==> config.mk <==
export PLATFORM = ihp-sg13g2
export DESIGN_NAME = seg_frame_sequencer
export DESIGN_NICKNAME = d
export VERILOG_FILES = /design/src/rtl/seg_frame_sequencer.sv
export SDC_FILE = /design/constraint.sdc
export NUM_CORES = 1
export LEC_CHECK = 0
export BUFFER_PORTS_ARGS = -buffer_cell sg13g2_buf_2
export CAP_MARGIN = 10
export CORE_MARGIN = 20
export CORE_UTILIZATION = 55
export DETAILED_ROUTE_END_ITERATION = 10
export GPL_TIMING_DRIVEN = 0
export PLACE_DENSITY = 0.81
export SETUP_SLACK_MARGIN = 0.5
export SLEW_MARGIN = 10
export SYNTH_ARGS = -nofsm -noshare
export SYNTH_HDL_FRONTEND = slang
export SYNTH_SLANG_ARGS = --single-unit
==> constraint.sdc <==
create_clock -name clk -period 1.6 [get_ports clk]
set_clock_uncertainty 0.2 [all_clocks]
set_input_delay 0.08 -clock clk [delete_from_list [all_inputs] [get_ports clk]]
set_output_delay 0.08 -clock clk [all_outputs]
set_load 0.1 [all_outputs]
==> src/rtl/seg_frame_sequencer.sv <==
// Frame-level sequencer for hand segmentation: pixel counting, method select, background capture.
// Optional build macro SEGSEQ_SETTLE_EN adds exposure-settle frames before each background capture.
module seg_frame_sequencer #(
  parameter int unsigned FRAME_PIXELS  = 19200,
  parameter int unsigned ADDR_W        = 15,
  parameter int unsigned SETTLE_FRAMES = 2
) (
  input  logic              clk,
  input  logic              rst,
  input  logic              sof,
  input  logic              pix_valid,
  input  logic              mode_bg,
  input  logic              recapture,
  output logic              bg_we,
  output logic              bg_rd,
  output logic [ADDR_W-1:0] bg_addr,
  output logic              seg_sel,
  output logic              seg_valid,
  output logic              bg_ready,
  output logic              frame_done,
  output logic              overrun,
  output logic [2:0]        state
);

  typedef enum logic [2:0] {
    StIdle    = 3'd0,
    StSkin    = 3'd1,
    StSettle  = 3'd2,
    StCapture = 3'd3,
    StCompare = 3'd4
  } state_e;

  localparam logic [ADDR_W-1:0] LastPix = ADDR_W'(FRAME_PIXELS - 1);

  state_e            state_q, state_d;
  logic [ADDR_W-1:0] cnt_q, cnt_d;
  logic              pend_q, pend_d;
  logic              ready_q, ready_d;
  logic              done_q, done_d;
  logic              ovr_q, ovr_d;
  logic              sel_q, sel_d;
  logic              sv_q, sv_d;
  logic              in_frame;
  logic              pix_take;

`ifdef SEGSEQ_SETTLE_EN
  localparam int unsigned SettleW = (SETTLE_FRAMES > 1) ? $clog2(SETTLE_FRAMES) : 1;
  localparam logic [SettleW-1:0] LastSettle = SettleW'(SETTLE_FRAMES - 1);

  logic [SettleW-1:0] settle_q, settle_d;

  always_ff @(posedge clk or posedge rst) begin
    if (rst) begin
      settle_q <= '0;
    end else begin
      settle_q <= settle_d;
    end
  end
`else
  logic unused_settle;
  assign unused_settle = ^SETTLE_FRAMES;
`endif

  always_ff @(posedge clk or posedge rst) begin
    if (rst) begin
      state_q <= StIdle;
      cnt_q   <= '0;
      pend_q  <= 1'b0;
      ready_q <= 1'b0;
      done_q  <= 1'b0;
      ovr_q   <= 1'b0;
      sel_q   <= 1'b0;
      sv_q    <= 1'b0;
    end else begin
      state_q <= state_d;
      cnt_q   <= cnt_d;
      pend_q  <= pend_d;
      ready_q <= ready_d;
      done_q  <= done_d;
      ovr_q   <= ovr_d;
      sel_q   <= sel_d;
      sv_q    <= sv_d;
    end
  end

  always_comb begin
    state_d  = state_q;
    cnt_d    = cnt_q;
    pend_d   = pend_q | recapture;
    ready_d  = ready_q;
    done_d   = 1'b0;
    ovr_d    = ovr_q;
    sel_d    = sel_q;
`ifdef SEGSEQ_SETTLE_EN
    settle_d = settle_q;
`endif
    in_frame = (state_q == StSkin) || (state_q == StCapture) || (state_q == StCompare);
    // A pixel arriving with sof belongs to neither frame.
    pix_take = pix_valid && !sof && in_frame;
    sv_d     = pix_take && ((state_q == StSkin) || (state_q == StCompare));

    if (sof) begin
      cnt_d = '0;
      if (in_frame && (cnt_q != '0)) begin
        ovr_d = 1'b1;
      end
      if (!mode_bg) begin
        state_d = StSkin;
        sel_d   = 1'b0;
`ifdef SEGSEQ_SETTLE_EN
      end else if ((state_q == StSettle) && !(pend_q || recapture)) begin
        if (settle_q == LastSettle) begin
          state_d = StCapture;
        end else begin
          settle_d = settle_q + SettleW'(1);
        end
`endif
      end else if (!ready_q || pend_q || recapture) begin
        ready_d = 1'b0;
        pend_d  = 1'b0;
`ifdef SEGSEQ_SETTLE_EN
        state_d  = StSettle;
        settle_d = '0;
`else
        state_d = StCapture;
`endif
      end else begin
        state_d = StCompare;
        sel_d   = 1'b1;
      end
    end else if (pix_take) begin
      if (cnt_q == LastPix) begin
        cnt_d   = '0;
        state_d = StIdle;
        done_d  = 1'b1;
        if (state_q == StCapture) begin
          ready_d = 1'b1;
        end
      end else begin
        cnt_d = cnt_q + ADDR_W'(1);
      end
    end
  end

  assign bg_we      = (state_q == StCapture) && pix_valid && !sof;
  assign bg_rd      = (state_q == StCompare) && pix_valid && !sof;
  assign bg_addr    = cnt_q;
  assign seg_sel    = sel_q;
  assign seg_valid  = sv_q;
  assign bg_ready   = ready_q;
  assign frame_done = done_q;
  assign overrun    = ovr_q;
  assign state      = state_q;

endmodule

# --- Word-level counts from Yosys, hierarchy flattened ---
# Index checks and enable logic that the tools add are counted.
word_totals:
  regBits: 24
  input_bits: 6
  wordCells: 62
op_classes:
  addsub: 1
  eq_ne: 7
  muxes: 22
  n_bitwise: 1
  n_reduce_logical: 23
ops:
  columns: ["operator", "n"]
  rows:
  - ["$mux W15", 3]
  - ["$add A15 B1 Y15 const B", 1]
  - ["$eq A15 B15 Y1 const B", 1]
  - ["$mux W3", 5]
  - ["$reduce_bool A15 Y1", 1]
  - ["$mux W1", 14]
  - ["$logic_and A1 B1 Y1", 8]
  - ["$reduce_and A2 Y1", 3]
  - ["$reduce_bool A2 Y1", 3]
  - ["$logic_or A1 B1 Y1", 5]
  - ["$reduce_and A5 Y1", 1]
  - ["$ne A2 B1 Y1 const B", 2]
  - ["$eq A3 B1 Y1 const B", 1]
  - ["$eq A3 B2 Y1 const B", 1]
  - ["$eq A3 B3 Y1 const B", 1]
  - ["$logic_not A1 Y1", 2]
  - ["$ne A2 B2 Y1 const B", 1]
  - ["$or A1 B1 Y1", 1]

# --- Longest topological paths before layout ---
# Gate-level depths: netlist (run 1).
logic_depth:
  word_depth: 6
  mapped_depth: 5

# --- Worst setup path before layout (run 1) ---
# No wires, ideal clock.
synth_path:
  path_kind: "reg2reg"
  startpoint: "register cnt_q[1] (netlist: bg_addr[1])"
  endpoint: "register cnt_q[13] (netlist: bg_addr[13])"
  setup_ps: 118
  t_arrival_ps: 1336
  required_time_ps: 1282
  slack_ps: -54
  path_stages_with_launch: 6
  path_buffers: 1
  path_cell_list: "dfrbpq_1 -> buf_8 -> nand4_1 -> nor4_2 -> nand4_1 -> mux2_1"
synth_between:
  elab_chain_len: 4
synth_rtl:
  columns: ["item", "line_no", "text"]
  rows:
  - ["start, declared", "36", "logic [ADDR_W-1:0] cnt_q, cnt_d;"]
  - ["start signal, assigned", "76", "cnt_q <= cnt_d;"]
  - ["$add A15 B1 Y15 or $eq A15 B15 Y1 (tied branches)", "140, 132", null]
  - ["$mux W15 *", "132", "if (cnt_q == LastPix) begin"]
  - ["$mux W15 *", "131", "end else if (pix_take) begin"]
  - ["$mux W15 *", "102", "if (sof) begin"]
# Mark *: on every way between the ends. The rest lies on a longest branch, timed or not. The select of a mux whose other input is x is not followed.
# A chain may end at the register's enable or synchronous reset.

# --- Worst setup path in the final report (run 1) ---
layout_path:
  startpoint: "register cnt_q[0] (netlist: bg_addr[0])"
  endpoint: "register cnt_q[13] (netlist: bg_addr[13])"
# The elaborated chain is that of the path after synthesis.

==> results_dict.tcl, run 1 <==
set metrics [dict create \
    antenna_found_initial 0 \
    drtAntennaViolNets 0 \
    dr.pass1.iters 5 \
    muxShareOfSynthArea_pct 4.31 \
    grt_usage_pct 8.10 \
    timing.final.crit_share_pct 86.8 \
    worstPathArrival_ps 1280 \
    grt_max_degree 9 \
    endpoint_kind "flip-flop" \
    crit_buf_inv 3 \
    grt_pass1_vias 1449 \
    syn-cell-area_um2 2530 \
    syn_area_per_cell_um2 16.7 \
    synthCells 151 \
    power_leakage_nw 78.6 \
    pin_count 31 \
    power_density_nw_per_um2 327 \
    nets 246 \
    drc_errors 0 \
    grt_overflow 0 \
    avgViaCountPerCell 6.61 \
    worst-path-max-fanout 3 \
    clock_path_buffers 2 \
    yosys_warnings 1 \
    die_h_um 108 \
    setup_violations 0 \
    crit_slowest_cell "dfrbpq_2" \
    fillers 137 \
    clk_pin_slew_ps 80 \
    synth_ff_type "dfrbpq_1" \
    grt_first_pass_wirelength_um 9810 \
    hold_ws_ps -102 \
    synth-simple-area-share_pct 33.9 \
    dpl.hpwl_um 4170 \
    hold_viol 4 \
    gp_congestion 0.538 \
    yosysUniqueCellTypes 30 \
    yosysSeqAreaShare_pct 46.5 \
    critical-path-max-stage-delay_ps 210 \
    rsz0062_at_grt "true" \
    clk_latency_ps 210 \
    finalSetupTns_ps 0 \
    drive_gt1_share_pct 40.0 \
    slew_violations 0 \
    fin_crit_ps 1390 \
    violations "negative hold slack" \
    rows 17 \
    finalCoreUtilization_pct 86.1 \
    dieWidth_um 108 \
    root_buffer "buf_2" \
    critPathTopFamily "simple AND/OR/NAND/NOR gates" \
    area_delta_synth_final_pct 47.2 \
    portBuffers 29 \
    drv_cap 0 \
    yosys_register_bits 24 \
    htree_levels 2 \
    numCtsBuffers 5 \
    synthXorXnorAreaFrac_pct 0.574 \
    crit_top_cell "nand4_1" \
    postCtsHoldBufs 5 \
    cp_cell_sequence "buf_8 > buf_16 > nand4_1 > buf_2 > nor4_2 > nand4_1 > mux2_1" \
    ir_worst_vdd_uv 2330 \
    diodes 0 \
    well_tap_count 0 \
    synth_compound_area_share_pct 8.40 \
    wirelength_um 6920 \
    drv_fanout 0 \
    cp-start-kind "flip-flop" \
    cts_sinks 24 \
    cp.required_ps 1500 \
    slew_headroom_pct 89.8 \
    fmax_ghz 0.720 \
    start_util_pct 58.5 \
    core_area_um2 4320 \
    tightest_slew_ps 255 \
    wl_per_cell_um 28.8 \
    outcome "finished with violations" \
    synth_comb_area_leader "simple AND/OR/NAND/NOR gates" \
    drt_iter0_drc 220 \
    critical_path_class "flip-flop to flip-flop" \
    vias 1586 \
    hp-class "primary input to flip-flop" \
    cts_tree "done" \
    synth.net_count 157 \
    dieArea_um2 11600 \
]
state kept, by name, indices dropped and copies added (netlist names):
| name | cells |
|---|---|
| seg_valid | 1 |
| state | 3 |
| seg_sel | 1 |
| bg_ready | 1 |
| frame_done | 1 |
| bg_addr | 15 |
| pend_q | 1 |
| overrun | 1 |
routing by layer:
| layer | track usage (%) | wire length [um] | vias to the layer above |
|---|---|---|---|
| Metal5 | 0 | 13 | - |
| Metal3 | 11.2 | 2770 | 110 |
| Metal4 | 0 | 560 | 4 |
| Metal2 | 22.6 | 3580 | 723 |
| Metal1 | - | - | 749 |
repair_timing:
item                                    4_1_cts  5_1_grt
pin swaps                                    25       20
resized for setup                            33       11
endpoints found under the setup margin       22       24
endpoints found under the hold margin        10        4
setup buffers                                24       12
where the power goes:
| part | internal [W] | switching (W) | total (W) |
|---|---|---|---|
| Combinational | 0.0000907 | 0.0000982 | 0.000189 |
| Clock | 0.0000766 | 0.000133 | 0.000209 |
| Sequential | 0.000811 | 0.00000582 | 0.000817 |
kinds of logic (layout without fill, tap and decap cells):
logic type / count (synthesis) / in the layout
compound gates: 22 / 22
buf+inv: 15 / 104
simple gates: 83 / 83
xor+xnor: 1 / 1
mux: 6 / 6
flops: 24 / 24
through the flow:
stage / area (um^2) / std cells / setup slack [ps] / total power [W] / hold WS (ps)
after global routing: 3720 / 240 / 178 / 0.00124 / -121
after floorplan: 2600 / 151 / 201 / 0.000919 / 3.69
after detailed placement: 2950 / 192 / 145 / 0.000952 / 77.7
after global placement: 2860 / 180 / 313 / 0.000943 / 74.2
final: 3720 / 240 / 211 / 0.00121 / -102
after CTS: 3540 / 228 / 256 / 0.00120 / -107
worst reg2reg max path: stages, from the launching register on:
cell,delay [ps]
dfrbpq_2,210
buf_8,70
buf_16,60
nand4_1,140
buf_2,130
nor4_2,130
nand4_1,170
mux2_1,160
final cells by class:
class / instances / area, um^2 / share of cell area [%]
Buffer: 7 / 134 / 3.61
Clock buffer: 7 / 59.9 / 1.61
Inverter: 8 / 49.0 / 1.32
Multi-Input combinational cell: 112 / 1260 / 33.9
Sequential cell: 24 / 1210 / 32.5
Timing Repair Buffer: 82 / 1010 / 27.1
synthesized netlist by cell type, drive strengths merged (3+ instances only):
master | n | area [um^2]
nand2 | 10 | 76.2
nand4 | 13 | 142
inv | 8 | 43.5
o21ai | 11 | 99.8
nor2b | 9 | 88.9
buf | 7 | 116
nor4 | 7 | 98.0
or3 | 3 | 38.1
or4 | 5 | 72.6
mux2 | 6 | 109
nand3 | 4 | 36.3
nand2b | 5 | 45.4
nor2 | 11 | 83.5
dfrbpq | 24 | 1180
nor3 | 5 | 45.4
and2 | 3 | 27.2
and4 | 3 | 43.5
a21oi | 8 | 72.6
and3 | 3 | 38.1
placed cells by master, fill, tap and decap left out, drive strengths merged:
| cell | count |
|---|---|
| buf | 91 |
| dfrbpq | 24 |
| nand4 | 13 |
| o21ai | 11 |
| nor2 | 11 |
| nand2 | 10 |
| nor2b | 9 |
| inv | 8 |
| a21oi | 8 |
| nor4 | 7 |
| mux2 | 6 |
| nand2b | 5 |
| or4 | 5 |
| dlygate4sd3 | 5 |
| nor3 | 5 |
| nand3 | 4 |
| and2 | 3 |
| or3 | 3 |
| and4 | 3 |
| and3 | 3 |
| a21o | 1 |
| a22oi | 1 |
| nand3b | 1 |
| or2 | 1 |
| a221oi | 1 |
| xnor2 | 1 |
final timing paths:
| check | start | to | slack (ps) | depth (start not counted) |
|---|---|---|---|---|
| setup / recovery | bg_addr[0] | bg_addr[13] | 210 | 7 |
| hold / removal | recapture | pend_q | -100 | 3 |
| setup reg to reg | bg_addr[0] | bg_addr[13] | 210 | 7 |
| hold reg to reg | seg_sel | seg_sel | 120 | 2 |
| max in group asynchronous | rst | bg_addr[2] | 930 | 4 |
| min in group asynchronous | rst | state[0] | 110 | 4 |
No activity file was read; power rests on OpenSTA's default activity.
==> run 2: changes to the inputs <==
- ABC_AREA: not set -> 1
- CORE_UTILIZATION: 55 -> 54
==> results_dict.tcl, run 2 <==
set metrics [dict create \
    cts_sinks 24 \
    post_dp_cell_area_um2 2660 \
    drtAntennaViolNets 0 \
    drv_fanout 0 \
    yosysUniqueCellTypes 23 \
    yosysSeqAreaShare_pct 51.2 \
    area_delta_synth_final_pct 44.4 \
    grt_overflow 0 \
    final_cells 239 \
    vias 1423 \
    cts_tree "done" \
    ir_worst_vdd_uv 2810 \
    cp-start-kind "flip-flop" \
    synth_ff_type "dfrbpq_1" \
    yosys_register_bits 24 \
    post-place-cells 187 \
    synth_commonest_cells "nand2_1 (27), dfrbpq_1 (24), inv_1 (19)" \
    rows 16 \
    final_cell_mix "buf_1 (39), buf_2 (35), nand2_2 (20)" \
    synthCells 152 \
    internal-power_w 0.000980 \
    dieArea_um2 11100 \
    core_area_um2 3920 \
    numCtsBuffers 5 \
    power_leakage_nw 68.3 \
    synthTopCellsByArea "dfrbpq_1 (51%), nand2_1 (8.5%), inv_1 (4.5%)" \
    dieWidth_um 105 \
    htree_levels 2 \
    wl_per_cell_um 24.8 \
    rsz0062_at_grt "true" \
    timing.final.crit_share_pct 81.0 \
    swShare_pct 22.3 \
    clock_path_buffers 2 \
    grt_pass1_vias 1311 \
    hold_viol 0 \
    avgViaCountPerCell 5.95 \
    fillers 140 \
    drive_gt1_share_pct 47.3 \
    power.switching_w 0.000282 \
    portBuffers 29 \
    power_density_nw_per_um2 381 \
    start_util_pct 58.6 \
    wirelength_um 5940 \
    synth_top_area_share_pct 51.2 \
    hp-class "primary input to flip-flop" \
    tightest_slew_ps 242 \
    critical_path_class "flip-flop to flip-flop" \
    antenna_found_initial 0 \
    syn-cell-area_um2 2300 \
    yosys_warnings 1 \
    die_h_um 105 \
    drc_errors 0 \
    cp.required_ps 1470 \
    grt_first_pass_wirelength_um 8560 \
    drt_iter0_drc 163 \
    synth.net_count 158 \
    endpoint_kind "flip-flop" \
    metal4_wirelength_um 533 \
    worstPathArrival_ps 1160 \
    diodes 0 \
    place_ws_ps 58.2 \
    wl_metal2_um 3070 \
    wl_metal3_um 2330 \
    setup_violations 0 \
    synth.most_common_cell "nand2_1" \
    slew_violations 0 \
    gp_congestion 0.528 \
    hold_ws_ps 40.8 \
    clk_pin_slew_ps 70 \
    drv_cap 0 \
    worst-path-max-fanout 7 \
    root_buffer "buf_2" \
    seqPwrFrac_pct 66.2 \
    nets 244 \
    largest_register_ffs 15 \
    well_tap_count 0 \
    fmax_ghz 0.772 \
    postLayoutSetupSlackWorst_ps 305 \
    syn_area_per_cell_um2 15.1 \
    grt_max_degree 9 \
    pin_count 31 \
    final_common_cell "buf_1" \
    dr.pass1.iters 4 \
    clk_latency_ps 200 \
    finalSetupTns_ps 0 \
    grt_usage_pct 7.10 \
    fin_crit_ps 1300 \
    final_area_um2 3320 \
    clockPowerShare_pct 16.3 \
    synth_top_cell_by_area "dfrbpq_1" \
    slew_headroom_pct 90.3 \
    outcome "complete, no violations" \
    combPwrFrac_pct 17.5 \
    dpl.hpwl_um 3700 \
]
## run 2: cell types whose count changed after synthesis, sizes merged, moves of 4 or more
cell   previous run  this run
buf               7         2
nor2             11        21
inv               8        21
nand2            10        35
mux2              6         0
nand3             4         8
nor2b             9         5
or4               5         0
nand4            13         3
o21ai            11         5
nor3              5         9
nor4              7         2
## run 2: power by group through the flow
| stage | Clock, W | Combinational, W | Sequential, W |
|---|---|---|---|
| 2_1_floorplan | 0 | 0.0000556 | 0.000920 |
| 3_3_place_gp | 0 | 0.000150 | 0.000858 |
| 3_5_place_dp | 0 | 0.000157 | 0.000858 |
| 4_1_cts | 0.000210 | 0.000195 | 0.000835 |
| 5_1_grt | 0.000233 | 0.000233 | 0.000834 |
| 6_report | 0.000206 | 0.000221 | 0.000836 |
## run 2: layer usage
metal   GRT usage, %  share of wire (%)  up-vias
Metal1             -                  -      683
Metal2          20.1                 52      638
Metal3          9.73                 39      100
Metal4             0                9.0        2
Metal5             0               0.17        -
## run 2: worst max-delay path, stage by stage (launching register included)
cell	delay (ps)
dfrbpq_2	220
inv_2	40
nand2_1	50
nand2_2	70
nand2_2	100
inv_4	50
nand2_2	60
inv_2	40
nor2_2	150
nand2_1	110
nor2_1	90
## run 2: path summary, 6_finish.rpt
path	endpoint	slack [ps]	start	depth (start not counted)
min in group asynchronous	bg_addr[6]	50	rst	3
max reg2reg	bg_addr[11]	300	state[2]	10
min reg2reg	overrun	100	overrun	1
max in group asynchronous	bg_addr[5]	840	rst	4
max	bg_addr[11]	300	state[2]	10
min	bg_addr[5]	40	pix_valid	5
## run 2: metrics by stage
step,utilization (%),power (W)
finish,84.6,0.00126
global route,84.6,0.00130
CTS,79.4,0.00124
detailed placement,67.8,0.00101
global placement,66.7,0.00101
floorplan,-,0.000975
## run 2: what timing repair did
action | CTS | global route
gates resized for setup | 18 | 23
setup buffers | 31 | 7
endpoints found under the hold margin | 8 | 2
hold buffers | 4 | 2
endpoints found under the setup margin | 20 | 25
gates cloned | 0 | 0
pin swaps | 22 | 18
## run 2: cell families after synthesis
family	count (synthesis)	synth area share, %
simple gates	87	34.0
flops	24	51.2
buf+inv	23	7.43
compound gates	18	7.34
## run 2: area by class of cell
| type | count | area, um^2 | share of cell area [%] |
|---|---|---|---|
| clock buffers | 8 | 67.1 | 2.02 |
| repair buffers | 79 | 784 | 23.6 |
| plain buffers | 2 | 54.4 | 1.64 |
| inverters | 21 | 127 | 3.83 |
| multi-input cells | 105 | 1070 | 32.4 |
| flip-flops and latches | 24 | 1210 | 36.5 |
